This design was run with modified .lib files in place of the original ASAP7 PDK's. Gate delays, capacitances and power were changed (see the excerpt below), so these are not the results of the original ASAP7. The PDK's .lef, .gds and wire RC files are unchanged.

==> src/rtl/game_pkg.sv <==
// game_pkg: game-state encodings and widths shared by the event generator and the FSM.
package game_pkg;
  typedef enum logic [1:0] {
    GAME_INITIAL = 2'b00,
    GAME_RUNNING = 2'b01,
    GAME_OVER    = 2'b10,
    GAME_SUCCESS = 2'b11
  } game_state_t;
  localparam int LIVES_W = 2;
endpackage

==> src/rtl/game_event_gen_btn_debounce.sv <==
// btn_debounce: 2-flop synchronizer, stable-count debounce and one-cycle pulse on each accepted press.
module btn_debounce #(
  parameter int DB_LIMIT = 1_000_000
) (
  input  logic clk,
  input  logic rst_n,
  input  logic btn_i,
  output logic pulse_o
);
  localparam int CW = DB_LIMIT > 1 ? $clog2(DB_LIMIT) : 1;
  localparam logic [CW-1:0] LIM = CW'(DB_LIMIT - 1);
  logic s1_q, s2_q, db_q, db_d, dbp_q, pulse_q;
  logic [CW-1:0] cnt_q, cnt_d;
  always_comb begin
    db_d  = (s2_q != db_q && cnt_q == LIM) ? ~db_q : db_q;
    cnt_d = (s2_q == db_q || cnt_q == LIM) ? '0 : cnt_q + 1'b1;
  end
  always_ff @(posedge clk or negedge rst_n) begin
    if (!rst_n) begin
      s1_q    <= 1'b0;
      s2_q    <= 1'b0;
      db_q    <= 1'b0;
      dbp_q   <= 1'b0;
      cnt_q   <= '0;
      pulse_q <= 1'b0;
    end else begin
      s1_q    <= btn_i;
      s2_q    <= s1_q;
      db_q    <= db_d;
      dbp_q   <= db_q;
      cnt_q   <= cnt_d;
      pulse_q <= db_q & ~dbp_q;
    end
  end
  assign pulse_o = pulse_q;
endmodule

==> src/rtl/game_event_gen.sv <==
// game_event_gen: debounced start/restart pulses plus lives/over/success tracking for the game FSM.
// Optional post-hit invulnerability window and invul output when GAME_INVUL_EN is defined.
module game_event_gen
  import game_pkg::*;
#(
  parameter int DB_LIMIT     = 1_000_000,
  parameter int LIVES        = 3,
  parameter int X_W          = 12,
  parameter int FLAG_X       = 3000,
  parameter int INVUL_CYCLES = 2_000_000
) (
  input  logic               clk,
  input  logic               rst_n,
  input  logic               btn_start,
  input  logic               btn_restart,
  input  logic [1:0]         state,
  input  logic               hit,
  input  logic               fell,
  input  logic [X_W-1:0]     mario_x,
  output logic               start,
  output logic               restart,
  output logic               over,
  output logic               success,
`ifdef GAME_INVUL_EN
  output logic               invul,
`endif
  output logic [LIVES_W-1:0] lives
);
  game_state_t st;
  logic [LIVES_W-1:0] lives_q, lives_d;
  logic over_q, over_d, success_q, success_d, init, dmg_raw, dmg;
  assign st      = game_state_t'(state);
  assign init    = st == GAME_INITIAL;
  assign dmg_raw = (hit | fell) && st == GAME_RUNNING;
  btn_debounce #(.DB_LIMIT(DB_LIMIT)) u_start (
    .clk(clk), .rst_n(rst_n), .btn_i(btn_start), .pulse_o(start)
  );
  btn_debounce #(.DB_LIMIT(DB_LIMIT)) u_restart (
    .clk(clk), .rst_n(rst_n), .btn_i(btn_restart), .pulse_o(restart)
  );
`ifdef GAME_INVUL_EN
  localparam int IW = INVUL_CYCLES > 1 ? $clog2(INVUL_CYCLES) : 1;
  logic [IW-1:0] inv_q, inv_d;
  assign dmg = dmg_raw && inv_q == '0;
  always_comb
    inv_d = init ? '0 : dmg ? IW'(INVUL_CYCLES - 1) : (inv_q != '0) ? inv_q - 1'b1 : '0;
  always_ff @(posedge clk or negedge rst_n) begin
    if (!rst_n) inv_q <= '0;
    else inv_q <= inv_d;
  end
  assign invul = inv_q != '0;
`else
  assign dmg = dmg_raw;
`endif
  // over wins whenever lives hit zero, including the very edge the flag is reached
  always_comb begin
    lives_d   = init ? LIVES_W'(LIVES) : (dmg && lives_q != '0) ? lives_q - 1'b1 : lives_q;
    over_d    = !init && (over_q || lives_d == '0);
    success_d = !init && !over_d &&
                (success_q || (st == GAME_RUNNING && mario_x >= X_W'(FLAG_X)));
  end
  always_ff @(posedge clk or negedge rst_n) begin
    if (!rst_n) begin
      lives_q   <= LIVES_W'(LIVES);
      over_q    <= 1'b0;
      success_q <= 1'b0;
    end else begin
      lives_q   <= lives_d;
      over_q    <= over_d;
      success_q <= success_d;
    end
  end
  assign lives   = lives_q;
  assign over    = over_q;
  assign success = success_q;
endmodule

==> config.mk <==
export PLATFORM = asap7
export DESIGN_NAME = game_event_gen
export DESIGN_NICKNAME = d
export VERILOG_FILES = /design/src/rtl/game_pkg.sv /design/src/rtl/game_event_gen_btn_debounce.sv /design/src/rtl/game_event_gen.sv
export SDC_FILE = /design/constraint.sdc
export NUM_CORES = 1
export LEC_CHECK = 0
export BUFFER_PORTS_ARGS = -buffer_cell BUFx2_ASAP7_75t_R
export CAP_MARGIN = 25
export CORE_MARGIN = 1.5
export CORE_UTILIZATION = 64
export CORNER = TC
export DETAILED_ROUTE_END_ITERATION = 10
export GPL_TIMING_DRIVEN = 0
export PLACE_DENSITY = 0.86
export SLEW_MARGIN = 20
export SYNTH_ARGS = -nofsm -noshare
export SYNTH_HDL_FRONTEND = slang
export SYNTH_SLANG_ARGS = --single-unit
export TC_NLDM_LIB_FILES = /design/modified/asap7sc7p5t_AO_RVT_TT_nldm_211120.lib /design/modified/asap7sc7p5t_INVBUF_RVT_TT_nldm_220122.lib /design/modified/asap7sc7p5t_OA_RVT_TT_nldm_211120.lib /design/modified/asap7sc7p5t_SIMPLE_RVT_TT_nldm_211120.lib /design/modified/asap7sc7p5t_SEQ_RVT_TT_nldm_220123.lib
==> constraint.sdc <==
# times in ps, capacitances in fF
create_clock -name clk -period 956 [get_ports clk]
set_input_delay 95.6 -clock clk [delete_from_list [all_inputs] [get_ports clk]]
set_output_delay 95.6 -clock clk [all_outputs]
set_load 2 [all_outputs]
==> asap7_excerpts/config.mk <==
# Some lines of asap7/config.mk
# The design's config.mk overrides what is set with ?=.
export DONT_USE_CELLS          = *x1p*_ASAP7* *xp*_ASAP7*
export DONT_USE_CELLS          += SDF* ICG*
export MIN_ROUTING_LAYER       ?= M2
export MIN_CLK_ROUTING_LAYER   ?= M4
export MAX_ROUTING_LAYER       ?= M7
==> asap7_excerpts/tech.lef <==
# Some lines of asap7/lef/asap7_tech_1x_201209.lef
LAYER M1
  TYPE ROUTING ;
  DIRECTION VERTICAL ;
  PITCH 0.036 ;
  WIDTH 0.018 ;
END M1
LAYER M2
  TYPE ROUTING ;
  DIRECTION HORIZONTAL ;
  WIDTH 0.018 ;
  PITCH 0.045 0.036 ;
END M2
LAYER M3
  TYPE ROUTING ;
  DIRECTION VERTICAL ;
  PITCH 0.036 ;
  WIDTH 0.018 ;
END M3
LAYER M4
  TYPE ROUTING ;
  DIRECTION HORIZONTAL ;
  PITCH 0.048 ;
  WIDTH 0.024 ;
END M4
LAYER M5
  TYPE ROUTING ;
  DIRECTION VERTICAL ;
  PITCH 0.048 ;
  WIDTH 0.024 ;
END M5
LAYER M6
  TYPE ROUTING ;
  DIRECTION HORIZONTAL ;
  PITCH 0.064 ;
  WIDTH 0.032 ;
END M6
LAYER M7
  TYPE ROUTING ;
  DIRECTION VERTICAL ;
  PITCH 0.064 ;
  WIDTH 0.032 ;
  TYPE ROUTING ;
  DIRECTION VERTICAL ;
END M7
# Some lines of asap7/lef/asap7sc7p5t_28_R_1x_220121a.lef
SITE asap7sc7p5t
  CLASS CORE ;
  SIZE 0.054 BY 0.270 ;
END asap7sc7p5t
==> asap7_excerpts/setRC.tcl <==
# Some lines of asap7/setRC.tcl
# Resistance in kohm and capacitance in fF, per um of wire. Final timing uses extracted values instead.
set_layer_rc -layer M2 -resistance 4.62311E-02 -capacitance 1.84542E-01
set_layer_rc -layer M3 -resistance 3.63251E-02 -capacitance 1.53955E-01
set_layer_rc -layer M4 -resistance 2.03083E-02 -capacitance 1.89434E-01
set_layer_rc -layer M5 -resistance 1.93005E-02 -capacitance 1.71593E-01
set_layer_rc -layer M6 -resistance 1.18619E-02 -capacitance 1.76146E-01
set_layer_rc -layer M7 -resistance 1.25311E-02 -capacitance 1.47030E-01
set_wire_rc -signal -resistance 3.23151E-02 -capacitance 1.73323E-01
set_wire_rc -clock -resistance 5.13971E-02 -capacitance 1.44549E-01
==> asap7_excerpts/modified/cells.lib <==
/* modified .lib (not the original values) */
/* Excerpt of the modified library that the flow read. It holds, for a selection of cell families,
   the type with the most total area after synthesis (run 1). Some cells of the worst setup path
   after synthesis (run 1) are included. Delay tables are given for some arcs of that path, cut to
   the rows and columns near its slews and loads. Where several tables fit an arc's edges, the
   slowest sets its delay; tables that set no delay on this path are left out. Further tables are
   examples, with their first few index points only. Units and nominal conditions, the same in each
   file, are given once. Other cells, attributes and tables are omitted. */
/* /design/modified/asap7sc7p5t_AO_RVT_TT_nldm_211120.lib (modified) */
library (asap7sc7p5t_AO_RVT_TT_nldm_211120) {
  delay_model : table_lookup;
  capacitive_load_unit (1,ff);
  leakage_power_unit : "1pW";
  time_unit : "1ps";
  voltage_unit : "1V";
  input_threshold_pct_fall : 50;
  input_threshold_pct_rise : 50;
  nom_voltage : 0.7;
  output_threshold_pct_fall : 50;
  output_threshold_pct_rise : 50;
  slew_lower_threshold_pct_fall : 10;
  slew_lower_threshold_pct_rise : 10;
  slew_upper_threshold_pct_fall : 90;
  slew_upper_threshold_pct_rise : 90;
  lu_table_template (delay_template_7x7_x1) {
    variable_1 : input_net_transition;
    variable_2 : total_output_net_capacitance;
  }
  cell (AO21x1_ASAP7_75t_R) {
    area : 0.08748;
    leakage_power () {
      value : 222.039;
    }
    pin (Y) {
      direction : output;
      function : "(A1 * A2) + (B)";
      max_capacitance : 46.08;
      timing () {
        related_pin : "A1";
        timing_sense : positive_unate;
        timing_type : combinational;
        cell_rise (delay_template_7x7_x1) {
          index_1 ("5, 10");
          index_2 ("0.72, 1.44");
          values ( \
            "18.8479, 22.5473", \
            "20.1003, 23.7979" \
          );
        }
      }
    }
    pin (A1) {
      direction : input;
      capacitance : 0.478181;
      rise_capacitance : 0.478181;
      fall_capacitance : 0.470832;
    }
    pin (A2) {
      direction : input;
      capacitance : 0.490217;
      rise_capacitance : 0.490217;
      fall_capacitance : 0.489865;
    }
    pin (B) {
      direction : input;
      capacitance : 0.490834;
      rise_capacitance : 0.485479;
      fall_capacitance : 0.490834;
    }
  }
}
/* /design/modified/asap7sc7p5t_INVBUF_RVT_TT_nldm_220122.lib (modified) */
library (asap7sc7p5t_INVBUF_RVT_TT_nldm_211120) {
  lu_table_template (delay_template_7x7_x1) {
    variable_1 : input_net_transition;
    variable_2 : total_output_net_capacitance;
  }
  cell (BUFx4f_ASAP7_75t_R) {
    area : 0.11664;
    leakage_power () {
      value : 267.395;
    }
    pin (Y) {
      direction : output;
      function : "A";
      max_capacitance : 184.32;
    }
    pin (A) {
      direction : input;
      capacitance : 0.773226;
      rise_capacitance : 0.773226;
      fall_capacitance : 0.772887;
    }
  }
  cell (BUFx6f_ASAP7_75t_R) {
    area : 0.1458;
    pin (Y) {
      direction : output;
      function : "A";
      max_capacitance : 184.32;
      timing () {
        related_pin : "A";
        timing_sense : positive_unate;
        timing_type : combinational;
        cell_fall (delay_template_7x7_x1) {
          index_1 ("10, 20, 40");
          index_2 ("2.88, 5.76, 11.52, 23.04");
          values ( \
            "31.127, 35.0877, 41.7183, 53.5482", \
            "37.4183, 41.3229, 47.9542, 59.7559", \
            "48.0017, 52.1, 58.9618, 70.8602" \
          );
        }
      }
    }
    pin (A) {
      direction : input;
      capacitance : 0.92621;
      rise_capacitance : 0.925301;
      fall_capacitance : 0.92621;
    }
  }
  cell (INVx1_ASAP7_75t_R) {
    area : 0.04374;
    leakage_power () {
      value : 51.1588;
    }
    pin (Y) {
      direction : output;
      function : "!A";
      max_capacitance : 46.08;
      timing () {
        related_pin : "A";
        timing_sense : negative_unate;
        timing_type : combinational;
        cell_rise (delay_template_7x7_x1) {
          index_1 ("5, 10, 20");
          index_2 ("0.72, 1.44");
          values ( \
            "8.77208, 12.4984", \
            "11.0482, 14.7522", \
            "14.7234, 19.3911" \
          );
        }
      }
    }
    pin (A) {
      direction : input;
      capacitance : 0.582732;
      rise_capacitance : 0.582732;
      fall_capacitance : 0.582468;
    }
  }
}
/* /design/modified/asap7sc7p5t_OA_RVT_TT_nldm_211120.lib (modified) */
library (asap7sc7p5t_OA_RVT_TT_nldm_211120) {
  lu_table_template (delay_template_7x7_x1) {
    variable_1 : input_net_transition;
    variable_2 : total_output_net_capacitance;
  }
  power_lut_template (power_template_7x7_x1) {
    variable_1 : input_transition_time;
    variable_2 : total_output_net_capacitance;
  }
  cell (OAI21x1_ASAP7_75t_R) {
    area : 0.11664;
    leakage_power () {
      value : 131.68;
    }
    pin (Y) {
      direction : output;
      function : "(!A1 * !A2) + (!B)";
      max_capacitance : 46.08;
      timing () {
        related_pin : "A1";
        timing_sense : negative_unate;
        timing_type : combinational;
        cell_rise (delay_template_7x7_x1) {
          index_1 ("5, 10, 20");
          index_2 ("0.72, 1.44, 2.88");
          values ( \
            "18.1836, 23.1993, 33.1535", \
            "20.8535, 25.9195, 35.9366", \
            "26.3916, 31.7205, 41.7724" \
          );
        }
      }
      internal_power () {
        related_pin : "B";
        when : "(!A1 * A2)";
        rise_power (power_template_7x7_x1) {
          index_1 ("5, 10, 20");
          index_2 ("0.72, 1.44");
          values ( \
            "0.248212, 0.250878", \
            "0.240982, 0.24581", \
            "0.23784, 0.239251" \
          );
        }
      }
    }
    pin (A1) {
      direction : input;
      capacitance : 1.19027;
      rise_capacitance : 1.19027;
      fall_capacitance : 1.17384;
    }
    pin (A2) {
      direction : input;
      capacitance : 1.01917;
      rise_capacitance : 1.01917;
      fall_capacitance : 1.01909;
    }
    pin (B) {
      direction : input;
      capacitance : 1.33824;
      rise_capacitance : 1.33595;
      fall_capacitance : 1.33824;
    }
  }
}
/* /design/modified/asap7sc7p5t_SIMPLE_RVT_TT_nldm_211120.lib (modified) */
library (asap7sc7p5t_SIMPLE_RVT_TT_nldm_211120) {
  lu_table_template (delay_template_7x7_x1) {
    variable_1 : input_net_transition;
    variable_2 : total_output_net_capacitance;
  }
  power_lut_template (power_template_7x7_x1) {
    variable_1 : input_transition_time;
    variable_2 : total_output_net_capacitance;
  }
  cell (AND3x1_ASAP7_75t_R) {
    area : 0.08748;
    leakage_power () {
      value : 159.201;
    }
    pin (Y) {
      direction : output;
      function : "(A * B * C)";
      max_capacitance : 46.08;
    }
    pin (A) {
      direction : input;
      capacitance : 0.55437;
      rise_capacitance : 0.553756;
      fall_capacitance : 0.55437;
    }
    pin (B) {
      direction : input;
      capacitance : 0.519834;
      rise_capacitance : 0.519834;
      fall_capacitance : 0.508635;
    }
    pin (C) {
      direction : input;
      capacitance : 0.519153;
      rise_capacitance : 0.519153;
      fall_capacitance : 0.50692;
    }
  }
  cell (AND3x2_ASAP7_75t_R) {
    area : 0.10206;
    pin (Y) {
      direction : output;
      function : "(A * B * C)";
      max_capacitance : 92.16;
      timing () {
        related_pin : "C";
        timing_sense : positive_unate;
        timing_type : combinational;
        cell_rise (delay_template_7x7_x1) {
          index_1 ("10, 20, 40");
          index_2 ("1.44, 2.88, 5.76");
          values ( \
            "44.2045, 50.5504, 61.0784", \
            "46.8423, 53.1754, 63.7233", \
            "51.6121, 58.0174, 68.5837" \
          );
        }
      }
    }
    pin (A) {
      direction : input;
      capacitance : 0.555031;
      rise_capacitance : 0.553816;
      fall_capacitance : 0.555031;
    }
    pin (B) {
      direction : input;
      capacitance : 0.517757;
      rise_capacitance : 0.517757;
      fall_capacitance : 0.507007;
    }
    pin (C) {
      direction : input;
      capacitance : 0.549067;
      rise_capacitance : 0.549067;
      fall_capacitance : 0.537554;
    }
  }
  cell (NAND2x1_ASAP7_75t_R) {
    area : 0.08748;
    leakage_power () {
      value : 117.694;
    }
    pin (Y) {
      direction : output;
      function : "(!A) + (!B)";
      max_capacitance : 46.08;
      timing () {
        related_pin : "A";
        timing_sense : negative_unate;
        timing_type : combinational;
        cell_rise (delay_template_7x7_x1) {
          index_1 ("5, 10");
          index_2 ("0.72, 1.44, 2.88");
          values ( \
            "15.9807, 20.5456, 29.4491", \
            "18.6225, 23.3372, 32.2109" \
          );
        }
      }
      internal_power () {
        related_pin : "B";
        rise_power (power_template_7x7_x1) {
          index_1 ("5, 10, 20");
          index_2 ("0.72, 1.44");
          values ( \
            "0.267575, 0.278219", \
            "0.257048, 0.265388", \
            "0.246635, 0.25298" \
          );
        }
      }
    }
    pin (A) {
      direction : input;
      capacitance : 0.742637;
      rise_capacitance : 0.742637;
      fall_capacitance : 0.715478;
    }
    pin (B) {
      direction : input;
      capacitance : 0.742748;
      rise_capacitance : 0.741632;
      fall_capacitance : 0.742748;
    }
  }
  cell (NOR2x1_ASAP7_75t_R) {
    area : 0.08748;
    leakage_power () {
      value : 137.866;
    }
    pin (Y) {
      direction : output;
      function : "(!A * !B)";
      max_capacitance : 46.08;
      timing () {
        related_pin : "A";
        timing_sense : negative_unate;
        timing_type : combinational;
        cell_rise (delay_template_7x7_x1) {
          index_1 ("5, 10, 20");
          index_2 ("0.72, 1.44");
          values ( \
            "10.0658, 13.1087", \
            "11.6966, 14.7635", \
            "14.2857, 17.6984" \
          );
        }
      }
    }
    pin (A) {
      direction : input;
      capacitance : 0.75102;
      rise_capacitance : 0.722807;
      fall_capacitance : 0.75102;
    }
    pin (B) {
      direction : input;
      capacitance : 0.762885;
      rise_capacitance : 0.762885;
      fall_capacitance : 0.761033;
    }
  }
  cell (OR4x1_ASAP7_75t_R) {
    area : 0.10206;
    leakage_power () {
      value : 117.252;
    }
    pin (Y) {
      direction : output;
      function : "(A) + (B) + (C) + (D)";
      max_capacitance : 46.08;
      timing () {
        related_pin : "C";
        timing_sense : positive_unate;
        timing_type : combinational;
        cell_fall (delay_template_7x7_x1) {
          index_1 ("20, 40, 80");
          index_2 ("0.72, 1.44");
          values ( \
            "43.3385, 47.8739", \
            "47.6212, 52.142", \
            "54.2842, 59.0069" \
          );
        }
      }
    }
    pin (A) {
      direction : input;
      capacitance : 0.649831;
      rise_capacitance : 0.649831;
      fall_capacitance : 0.645823;
    }
    pin (B) {
      direction : input;
      capacitance : 0.601522;
      rise_capacitance : 0.589771;
      fall_capacitance : 0.601522;
    }
    pin (C) {
      direction : input;
      capacitance : 0.597077;
      rise_capacitance : 0.585362;
      fall_capacitance : 0.597077;
    }
    pin (D) {
      direction : input;
      capacitance : 0.618283;
      rise_capacitance : 0.604723;
      fall_capacitance : 0.618283;
    }
  }
  cell (TIEHIx1_ASAP7_75t_R) {
    area : 0.04374;
    leakage_power () {
      value : 0.99959;
    }
    pin (H) {
      direction : output;
      function : "1";
    }
  }
  cell (XOR2x2_ASAP7_75t_R) {
    area : 0.16038;
    leakage_power () {
      value : 330.227;
    }
    pin (Y) {
      direction : output;
      function : "(A * !B) + (!A * B)";
      max_capacitance : 92.16;
      timing () {
        related_pin : "B";
        timing_sense : negative_unate;
        timing_type : combinational;
        when : "A";
        cell_rise (delay_template_7x7_x1) {
          index_1 ("20, 40");
          index_2 ("1.44, 2.88, 5.76");
          values ( \
            "56.6091, 62.2942, 72.058", \
            "65.4235, 71.2074, 80.9649" \
          );
        }
      }
    }
    pin (A) {
      direction : input;
      capacitance : 0.884004;
      rise_capacitance : 0.805581;
      fall_capacitance : 0.884004;
    }
    pin (B) {
      direction : input;
      capacitance : 0.93315;
      rise_capacitance : 0.93315;
      fall_capacitance : 0.925764;
    }
  }
}
/* /design/modified/asap7sc7p5t_SEQ_RVT_TT_nldm_220123.lib (modified) */
library (asap7sc7p5t_SEQ_RVT_TT_nldm_220123) {
  lu_table_template (delay_template_7x7) {
    variable_1 : input_net_transition;
    variable_2 : total_output_net_capacitance;
  }
  power_lut_template (passive_power_template_7x1) {
    variable_1 : input_transition_time;
  }
  cell (DFFASRHQNx1_ASAP7_75t_R) {
    area : 0.37908;
    leakage_power () {
      value : 432.832;
    }
    pin (QN) {
      direction : output;
      function : "IQN";
      max_capacitance : 46.08;
      timing () {
        related_pin : "CLK";
        timing_sense : non_unate;
        timing_type : rising_edge;
        cell_fall (delay_template_7x7) {
          index_1 ("5, 10, 20");
          index_2 ("0.72, 1.44");
          values ( \
            "61.2101, 68.0156", \
            "63.2125, 70.0337", \
            "67.1407, 73.9638" \
          );
        }
      }
    }
    pin (CLK) {
      direction : input;
      capacitance : 0.374948;
      rise_capacitance : 0.374948;
      fall_capacitance : 0.373488;
      internal_power () {
        when : "(!D * !RESETN * !SETN * !QN)";
        rise_power (passive_power_template_7x1) {
          index_1 ("5, 10");
          values ( \
            "0.250993, 0.248262" \
          );
        }
      }
    }
    pin (D) {
      direction : input;
      capacitance : 0.45496;
      rise_capacitance : 0.45496;
      fall_capacitance : 0.452592;
    }
    pin (RESETN) {
      direction : input;
      capacitance : 0.59923;
      rise_capacitance : 0.59923;
      fall_capacitance : 0.597232;
    }
    pin (SETN) {
      direction : input;
      capacitance : 0.874355;
      rise_capacitance : 0.872564;
      fall_capacitance : 0.874355;
    }
    ff (IQN,IQNN) {
      clear : "!SETN";
      clocked_on : "CLK";
      next_state : "!D";
      preset : "!RESETN";
    }
  }
}
(results with the modified .lib)
======== Yosys cells after proc, flatten, opt, wreduce, memory -nomap -nowiden ========
Index checks and enable logic that the tools add are counted.
Widths: inputs -> output; s select.
storage, ports and cells
  flip-flop bits (word level) ............. 54
  bits of input ports ..................... 20
  output and inout port bits .............. 6
  word-level logic and storage cells ...... 54
operators by class
  add/sub/neg operators ................... 3
  order comparisons ....................... 1
  equal/unequal tests ..................... 7
  mux-type cells .......................... 4
  bitwise gates (word level) .............. 7
  reductions and logical operators ........ 17
operator list
  kind                   number
  $add 20x1->20 const B  2
  $eq 20x20->1 const B   2
  $mux 20                2
  $ge 12x12->1 const B   1
  $logic_and 1x1->1      8
  $logic_not 2->1        2
  $logic_or 1x1->1       4
  $mux 2                 2
  $not 1->1              4
  $and 1x1->1            2
  $eq 1x1->1             2
  $eq 2x1->1 const B     1
  $logic_not 1->1        2
  $ne 1x1->1             2
  $reduce_bool 2->1      1
  $sub 2x1->2 const B    1
  $or 1x1->1             1

======== Longest topological paths before layout ========
Gate-level depths: netlist (run 1).
  word-level depth ........................ 11
  gate-level depth with buffers ........... 6
  depth with buffers taken out ............ 4

======== By module ========
Synthesis (run 1) repeated with hierarchy kept, for this count alone.
second synthesis, totals
  cells, all modules ...................... 272
  area, all modules ....................... 43.069 um2
by module, submodules not included
  module          times used  cells each  area an instance (um2)  sequential area each (um2)
  btn_debounce    2           122         19.770                  9.477
  game_event_gen  1           28          3.528                   1.516

======== Worst setup path after synthesis (run 1) ========
Ideal clock, no wire load.
  path kind ............................... flip-flop to flip-flop
  start ................................... reg u_restart.cnt_q[0]
  end ..................................... reg u_restart.cnt_q[16]
  setup time .............................. 29.7 ps
  data arrival time ....................... 354.2 ps
  required time ........................... 926.3 ps
  path slack .............................. 572.1 ps
  stages on the path, launching flop included .. 7
  buffers on the path ..................... 2
  clock period less this slack ............ 383.9 ps
  cell sequence ........................... DFFASRHQNx1 -> BUFx6f -> OR5x1 -> OR4x1 -> BUFx6f -> XOR2x2 -> AND3x2
between the ends
  longest elaborated chain between the ends .. 3
  elaborated cells on any way between the ends .. 4
  classes of those cells .................. 1 x add/sub; 1 x eq/ne; 1 x mux; 1 x reduce/logical
ends and longest elaborated chain
  what                                                                   RTL line                           RTL
  from (decl)                                                            game_event_gen_btn_debounce.sv:13  logic [CW-1:0] cnt_q, cnt_d;
  from (signal assigned)                                                 game_event_gen_btn_debounce.sv:31  cnt_q <= cnt_d;
  parallel branches: the longest is 2 deep, another holds $add 20x1->20  --
  $mux 20 *                                                              game_event_gen_btn_debounce.sv:16  cnt_d = (s2_q == db_q || cnt_q == LIM) ? '0 : cnt_q + 1'b1;
  named net u_restart.cnt_d[16]                                          game_event_gen_btn_debounce.sv:13
Mark *: on every way through the listed nets, which the timed path passes.
A chain may end at the register's enable or synchronous reset.

======== Worst setup path in the final report (run 1) ========
  start ................................... reg u_start.cnt_q[15]
  end ..................................... reg u_start.cnt_q[6]
between the ends
  longest elaborated chain between the ends .. 3
ends and longest elaborated chain
  what                        RTL line
  from (decl)                 game_event_gen_btn_debounce.sv:13
  from (signal assigned)      game_event_gen_btn_debounce.sv:31
  $eq 20x20->1                game_event_gen_btn_debounce.sv:16
  $logic_or 1x1->1            game_event_gen_btn_debounce.sv:16
  $mux 20                     game_event_gen_btn_debounce.sv:16
  named net u_start.cnt_d[6]  game_event_gen_btn_debounce.sv:13
The timed path passes the listed nets, and every way through them passes these cells.

======== Use of the excerpt's cells after synthesis (run 1) ========
cells by type
  cell              number  area of all instances (um2)
  DFFASRHQNx1       54      20.470
  NAND2x1           22      1.925
  OAI21x1           15      1.750
  OR4x1             16      1.633
  AND3x1            16      1.400
  XOR2x2            6       0.962
  INVx1             21      0.919
  AO21x1            6       0.525
  AND3x2            5       0.510
  BUFx4f            4       0.467
  NOR2x1            4       0.350
  BUFx6f            2       0.292
  TIEHIx1           1       0.044
  other types (18)  79      8.427
  total             251     39.672

======== Slew, load and delay along the worst setup path after synthesis (run 1) ========
Ideal clock, no wire load.
start of the path
  path kind ............................... flip-flop to flip-flop
  launch clock arrival .................... 0.0 ps
arc by arc
  cell         arc        edge in and out  input slew (ps)  fanout  load (fF)  arc delay (ps)
  DFFASRHQNx1  CLK -> QN  rise -> fall     0.0              1       0.93       61.2
  BUFx6f       A -> Y     fall -> fall     27.0             7       4.78       43.8
  OR5x1        D -> Y     fall -> fall     18.7             5       2.99       66.4
  OR4x1        C -> Y     fall -> fall     36.2             1       0.93       48.1
  BUFx6f       A -> Y     fall -> fall     17.5             8       6.22       40.3
  XOR2x2       B -> Y     fall -> rise     20.9             1       0.55       53.5
  AND3x2       C -> Y     rise -> rise     14.4             1       0.45       41.0
at the end point
  data arrival time ....................... 354.2 ps
  required time ........................... 926.3 ps
  path slack .............................. 572.1 ps

(results with the modified .lib)
==> qor.csv, run 1 <==
metric;value;unit
antenna_cells;0;
cp_slowest_cell;OA31x2;
grt_pass1_vias;2483;
cts_setup_buffers;0;
end_kind;register;
grt_start_max_net_pins;23;
hold_ws;25.1;ps
busiest_layer;M2;
drc_errors;0;
viasPerCell;6.94;
peakVddDrop;0.560;mV
timing.rr.end;u_start.cnt_q[6]$_DFF_PN0_;
drtIter0Drc;75;
cpPeakStageDelay;89;ps
yosysWarnings;1;
dr.pass1.iters;2;
path_clk_slew;71;ps
ctsHoldBuffers;3;
hpwl;475;um
slew_viol_final;0;
cts_root_buffer;BUFx2;
cts_max_level;2;
wirelength;633;um
m2_usage;14.7;%
grt.overflow.total;0;
ctsResizeCount;0;
wire_per_inst;1.60;um
syn-cell-area;39.7;um2
outcome;completed;
wl_m4;71;um
place_area;45.7;um2
port_buffers;22;
finalSetupViolations;0;
synth_cells;251;
io_pins;26;
reg2regPathDepth;6;
drive_gt1_share;27.4;%
grtUsagem4;2.66;%
tns;0;ps
die_w;10.9;um
power.density;1650;nW/um2
yosysSeqAreaShare;51.6;%
ys.flop_type;DFFASRHQNx1;
cts.path.max_buffers;2;
finalPower;77.1;uW
fin_worst_skew;9.95;ps
r2r-start;u_start.cnt_q[15]$_DFF_PN0_;
period_share;43.8;%
num_rows;28;
cts.sinks;54;
synth_area_per_cell;0.158;um2
cap_violations;0;
worstSetupPathType;register to register;
cts_tree;done;
grt_first_pass_wirelength;1060;um
use_m3;13.1;%
clk_latency;100;ps
synth_cell_types;31;
tightest_slew;90.4;ps
multi_input_comb_area;16.8;um2
leakage;0.0408;uW
cts_made_buffers;5;
rsz0062_at_grt;no;
vias;2742;
r2r_slack;537;ps
final_area;46.6;um2
gp_congestion;0.551;
core_area;59.2;um2
ys_ff_latch;54;
critPathArrivalTime;495;ps
finalHoldViolations;0;
async_reset_ff_share;100;%
crit_chain;BUFx4f, NAND2x1, OR5x1, OA31x2, BUFx4f, AND3x1;
ff_latch_area;20.5;um2
mostFrequentLayoutCells;54 x DFFASRHQNx1, 54 x TIEHIx1, 32 x BUFx2;
initial_core_util;67.0;%
min_period;419;ps
relSlewSlack;71.8;%
dieArea;118;um2
grt_use_total;6.55;%
nets;358;
hp-class;input pin to async pin;
fin_util;78.8;%
drtAntennaViolNets;0;
fillCellCount;290;
die_height;10.9;um
area_growth_syn_to_layout;17.6;%
path_max_fanout;10;
wl_m3;318;um
cp.required;1032;ps
wl_m2;232;um
cpMostUsedCell;BUFx4f;
start_kind;register;
max_freq;2.39;GHz
-- report_power, final --
group | leakage (uW) | total [uW] | internal [uW] | switching, uW
registers | 0.0119 | 40.1 | 38.6 | 1.49
clock network | 0.000735 | 25.5 | 8.68 | 16.8
logic | 0.0281 | 11.5 | 5.11 | 6.40
-- synth_stat cells (2+ instances only) --
master	n	share of area [%]
AO21x1	6	1.3
OR2x2	12	2.6
BUFx4f	4	1.2
BUFx6f	2	0.74
NAND2x1	22	4.9
NOR2x1	4	0.88
BUFx3	2	0.44
XOR2x2	6	2.4
OR4x1	16	4.1
AND2x2	6	1.3
INVx1	21	2.3
DFFASRHQNx1	54	52
OA211x2	5	1.5
BUFx2	3	0.55
AND3x2	5	1.3
OA21x2	2	0.51
OR3x1	18	4.0
AND4x1	8	2.1
OAI21x1	15	4.4
OR5x1	8	2.4
NOR3x1	2	0.81
XNOR2x2	2	0.81
AND4x2	5	1.5
AND3x1	16	3.5
-- cell type report --
type / instances / share of cell area (%)
inverters: 21 / 1.97
flip-flops and latches: 54 / 43.9
tie cells: 54 / 5.06
multi-input cells: 163 / 36.1
repair buffers: 27 / 4.94
clock buffers: 8 / 1.53
plain buffers: 12 / 3.03
well taps: 56 / 3.50
-- layer usage --
| metal | vias to the layer above | part of all wire, % |
|---|---|---|
| M3 | 181 | 50 |
| M4 | 15 | 11 |
| M6 | 0 | 0 |
| M5 | 0 | 1.4 |
| M7 | - | 0 |
| M2 | 1544 | 37 |
| M1 | 1002 | - |
-- kinds of logic after synthesis --
group / Yosys count / synth area share, %
AOI/OAI and AO/OA: 31 / 9.22
other: 1 / 0.110
and+or+nand+nor: 124 / 30.0
buffers and inverters: 33 / 5.88
xor gates and xnor gates: 8 / 3.23
DFF: 54 / 51.6
-- how the worst max path moves through the flow --
| stage | startpoint | to | slack, ps | cells past startpoint |
|---|---|---|---|---|
| finish | u_start.cnt_q[15]$_DFF_PN0_ | u_start.cnt_q[6]$_DFF_PN0_ | 537 | 6 |
| global route | u_start.cnt_q[15]$_DFF_PN0_ | u_start.cnt_q[6]$_DFF_PN0_ | 528 | 6 |
| CTS | u_start.cnt_q[15]$_DFF_PN0_ | u_start.cnt_q[6]$_DFF_PN0_ | 540 | 6 |
| detailed placement | u_start.cnt_q[15]$_DFF_PN0_ | u_start.cnt_q[6]$_DFF_PN0_ | 551 | 6 |
| global placement | u_start.cnt_q[15]$_DFF_PN0_ | u_start.cnt_q[7]$_DFF_PN0_ | 558 | 6 |
| floorplan | u_restart.cnt_q[0]$_DFF_PN0_ | u_restart.cnt_q[16]$_DFF_PN0_ | 572 | 6 |
-- per-stage QoR --
stage | setup WS, ps | cells
2_1_floorplan | 572 | 304
5_1_grt | 528 | 395
3_3_place_gp | 558 | 382
6_report | 537 | 395
4_1_cts | 540 | 395
3_5_place_dp | 551 | 384
-- worst max-delay path, delay by kind of cell (launching register included) --
family | cells | cell delay (ps)
and+or+nand+nor | 3 | 110
DFF | 1 | 82
buffers and inverters | 2 | 112
AOI/OAI and AO/OA | 1 | 89
No activity file was read; power rests on OpenSTA's default activity.
==> run 2, diff against run 1 <==
- ABC_AREA: not set -> 1
- CORE_UTILIZATION: 64 -> 55
- PLACE_DENSITY: 0.86 -> 0.78
- clock period: 956 -> 340 ps (I/O delays scaled with it)
(results with the modified .lib)
==> qor.csv, run 2 <==
metric;value;unit
reg2regPathDepth;7;
path_clk_slew;81;ps
yosysTopAreaCell;DFFASRHQNx1;
cp-startpoint;u_restart.cnt_q[1]$_DFF_PN0_;
drtIter0Drc;38;
p_comb_share;15.1;%
finalSetupViolations;0;
cap_violations;0;
grt_first_pass_wirelength;1320;um
fillCellCount;472;
yosysMostFrequentCell;NOR2x1;
outcome;completed;
final_area;60.9;um2
power.density;3990;nW/um2
relSlewSlack;65.3;%
cpPeakStageDelay;99;ps
ys_ff_latch;54;
dr.pass1.iters;3;
yosysTopAreaCellShare;39.9;%
async_reset_ff_share;100;%
initial_core_util;56.5;%
min_from;btn_restart;
clk_latency;105;ps
busiest_layer;M3;
multi_input_comb_area;26.2;um2
fin_worst_skew;12.0;ps
port_buffers;22;
grt.overflow.total;0;
drtAntennaViolNets;0;
area_growth_syn_to_layout;18.5;%
viasPerCell;5.57;
synthTopCellsByCount;103 x NOR2x1, 75 x INVx1, 54 x DFFASRHQNx1;
ff_latch_area;20.5;um2
hpwl;583;um
dieArea;160;um2
grt_pass1_vias;3143;
cp_slowest_cell;DFFASRHQNx1;
nets;509;
crit_chain;NOR2x2, NAND2x2, NOR2x2, AO31x2, BUFx12f, BUFx12f, NOR3x1;
cp.required;432;ps
synth_compound_area_share;7.27;%
wirelength;743;um
synth.area.top_cells;DFFASRHQNx1 40%, NOR2x1 18%, NOR3x1 10%, INVx1 6.4%, NAND2x1 6.3%;
grt_use_total;5.93;%
yosysSeqAreaShare;39.9;%
die_w;12.7;um
p_clk_share;39.2;%
num_rows;35;
cts_made_buffers;5;
io_pins;26;
cts_root_buffer;BUFx2;
synth_fa_ha_area_share;0;%
cts.path.max_buffers;2;
cts_tree;done;
die_height;12.7;um
ys.flop_type;DFFASRHQNx1;
cts.sinks;54;
worstSetupPathType;register to register;
yosysWarnings;1;
max_freq;3.05;GHz
slew_viol_final;0;
synth_comb_area_leader;simple AND/OR/NAND/NOR gates;
m2_usage;12.2;%
drc_errors;0;
tightest_slew;111;ps
drive_gt1_share;20.4;%
grtUsagem4;1.25;%
min_period;328;ps
grt_start_max_net_pins;21;
min_delay_path_depth;4;
synth_cells;380;
core_area;90.8;um2
r2r-start;u_restart.cnt_q[1]$_DFF_PN0_;
p_seq_share;45.7;%
tns;0;ps
critPathArrivalTime;420;ps
switching_power;78.9;uW
syn-cell-area;51.4;um2
end_kind;register;
path_max_fanout;10;
synth_xor_area_share;2.81;%
synth_cell_types;26;
swShare;32.5;%
leakage;0.0551;uW
antenna_cells;0;
mostFrequentLayoutCell;NOR2x1;
yosys.area_share.simple;40.8;%
finalHoldViolations;0;
start_kind;register;
vias;3120;
hp-class;input pin to register;
rsz0062_at_grt;yes;
place_area;57.9;um2
peakVddDrop;1.83;mV
wire_per_inst;1.33;um
gp_congestion;0.515;
mostFrequentLayoutCells;102 x NOR2x1, 73 x INVx1, 54 x DFFASRHQNx1, 54 x TIEHIx1, 49 x BUFx2;
use_m3;13.2;%
cts_max_level;2;
period_share;96.3;%
power.internal;164;uW
synth_area_per_cell;0.135;um2
run 2: repair_timing:
item	in CTS	in global routing
setup endpoints to repair	10	14
pin swaps	0	4
setup buffers	0	3
endpoints found under the hold margin	42	2
gates resized for setup	0	4
hold buffers	22	1
run 2: worst max-delay path: cells and delay by family, from the launching register on:
kind,cells,cell delay [ps]
AO/OA/AOI/OAI,1,28
AND/OR/NAND/NOR,4,105
buffers and inverters,2,79
flip-flops,1,99
run 2: layer usage:
layer / vias up / routed length (um) / share of wire [%]
M1: 1297 / - / -
M4: 25 / 30 / 4.0
M2: 1714 / 271 / 36
M6: 0 / 0 / 0
M7: - / 0 / 0
M5: 0 / 32 / 4.3
M3: 84 / 408 / 55
run 2: metrics by stage:
stage | hold slack, ps | total power [uW] | util, % | worst slack (ps) | std cells
finish | 23.1 | 243 | 67.0 | 12.4 | 560
global route | 17.8 | 252 | 67.0 | -1.78 | 560
CTS | 3.31 | 243 | 66.3 | 2.11 | 556
detailed placement | 49.8 | 148 | 63.7 | -10.5 | 527
global placement | 49.7 | 146 | 63.1 | -9.94 | 525
floorplan | 2.80 | 137 | - | 20.9 | 433
run 2: final timing paths:
kind	end	slack (ps)
setup / recovery	u_restart.cnt_q[9]$_DFF_PN0_	12
min in group asynchronous	u_restart.dbp_q$_DFF_PN0_	39
hold reg to reg	u_start.s2_q$_DFF_PN0_	56
setup reg to reg	u_restart.cnt_q[9]$_DFF_PN0_	12
hold / removal	u_restart.s1_q$_DFF_PN0_	23
max in group asynchronous	lives[0]$_DFF_PN1_	202
run 2: cell type report:
| type | instances | area share [%] |
|---|---|---|
| multi-input combinational | 241 | 43.1 |
| sequential | 54 | 33.6 |
| timing repair buffer | 50 | 6.99 |
| inverter | 78 | 5.82 |
| tie | 54 | 3.88 |
| tap | 70 | 3.35 |
| buffer | 5 | 1.58 |
| clock buffer | 7 | 1.51 |
| clock inverter | 1 | 0.168 |
run 2: cell families after synthesis:
logic type,Yosys count
AO/OA/AOI/OAI,30
XOR/XNOR,9
buffers and inverters,84
flip-flops,54
other,1
AND/OR/NAND/NOR,202
run 2: power groups by stage:
stage	logic [uW]	clock network (uW)	registers (uW)
floorplan	22.0	0	115
global placement	31.3	0	115
detailed placement	33.1	0	115
CTS	36.1	96.0	111
global route	39.2	102	111
finish	36.8	95.3	111
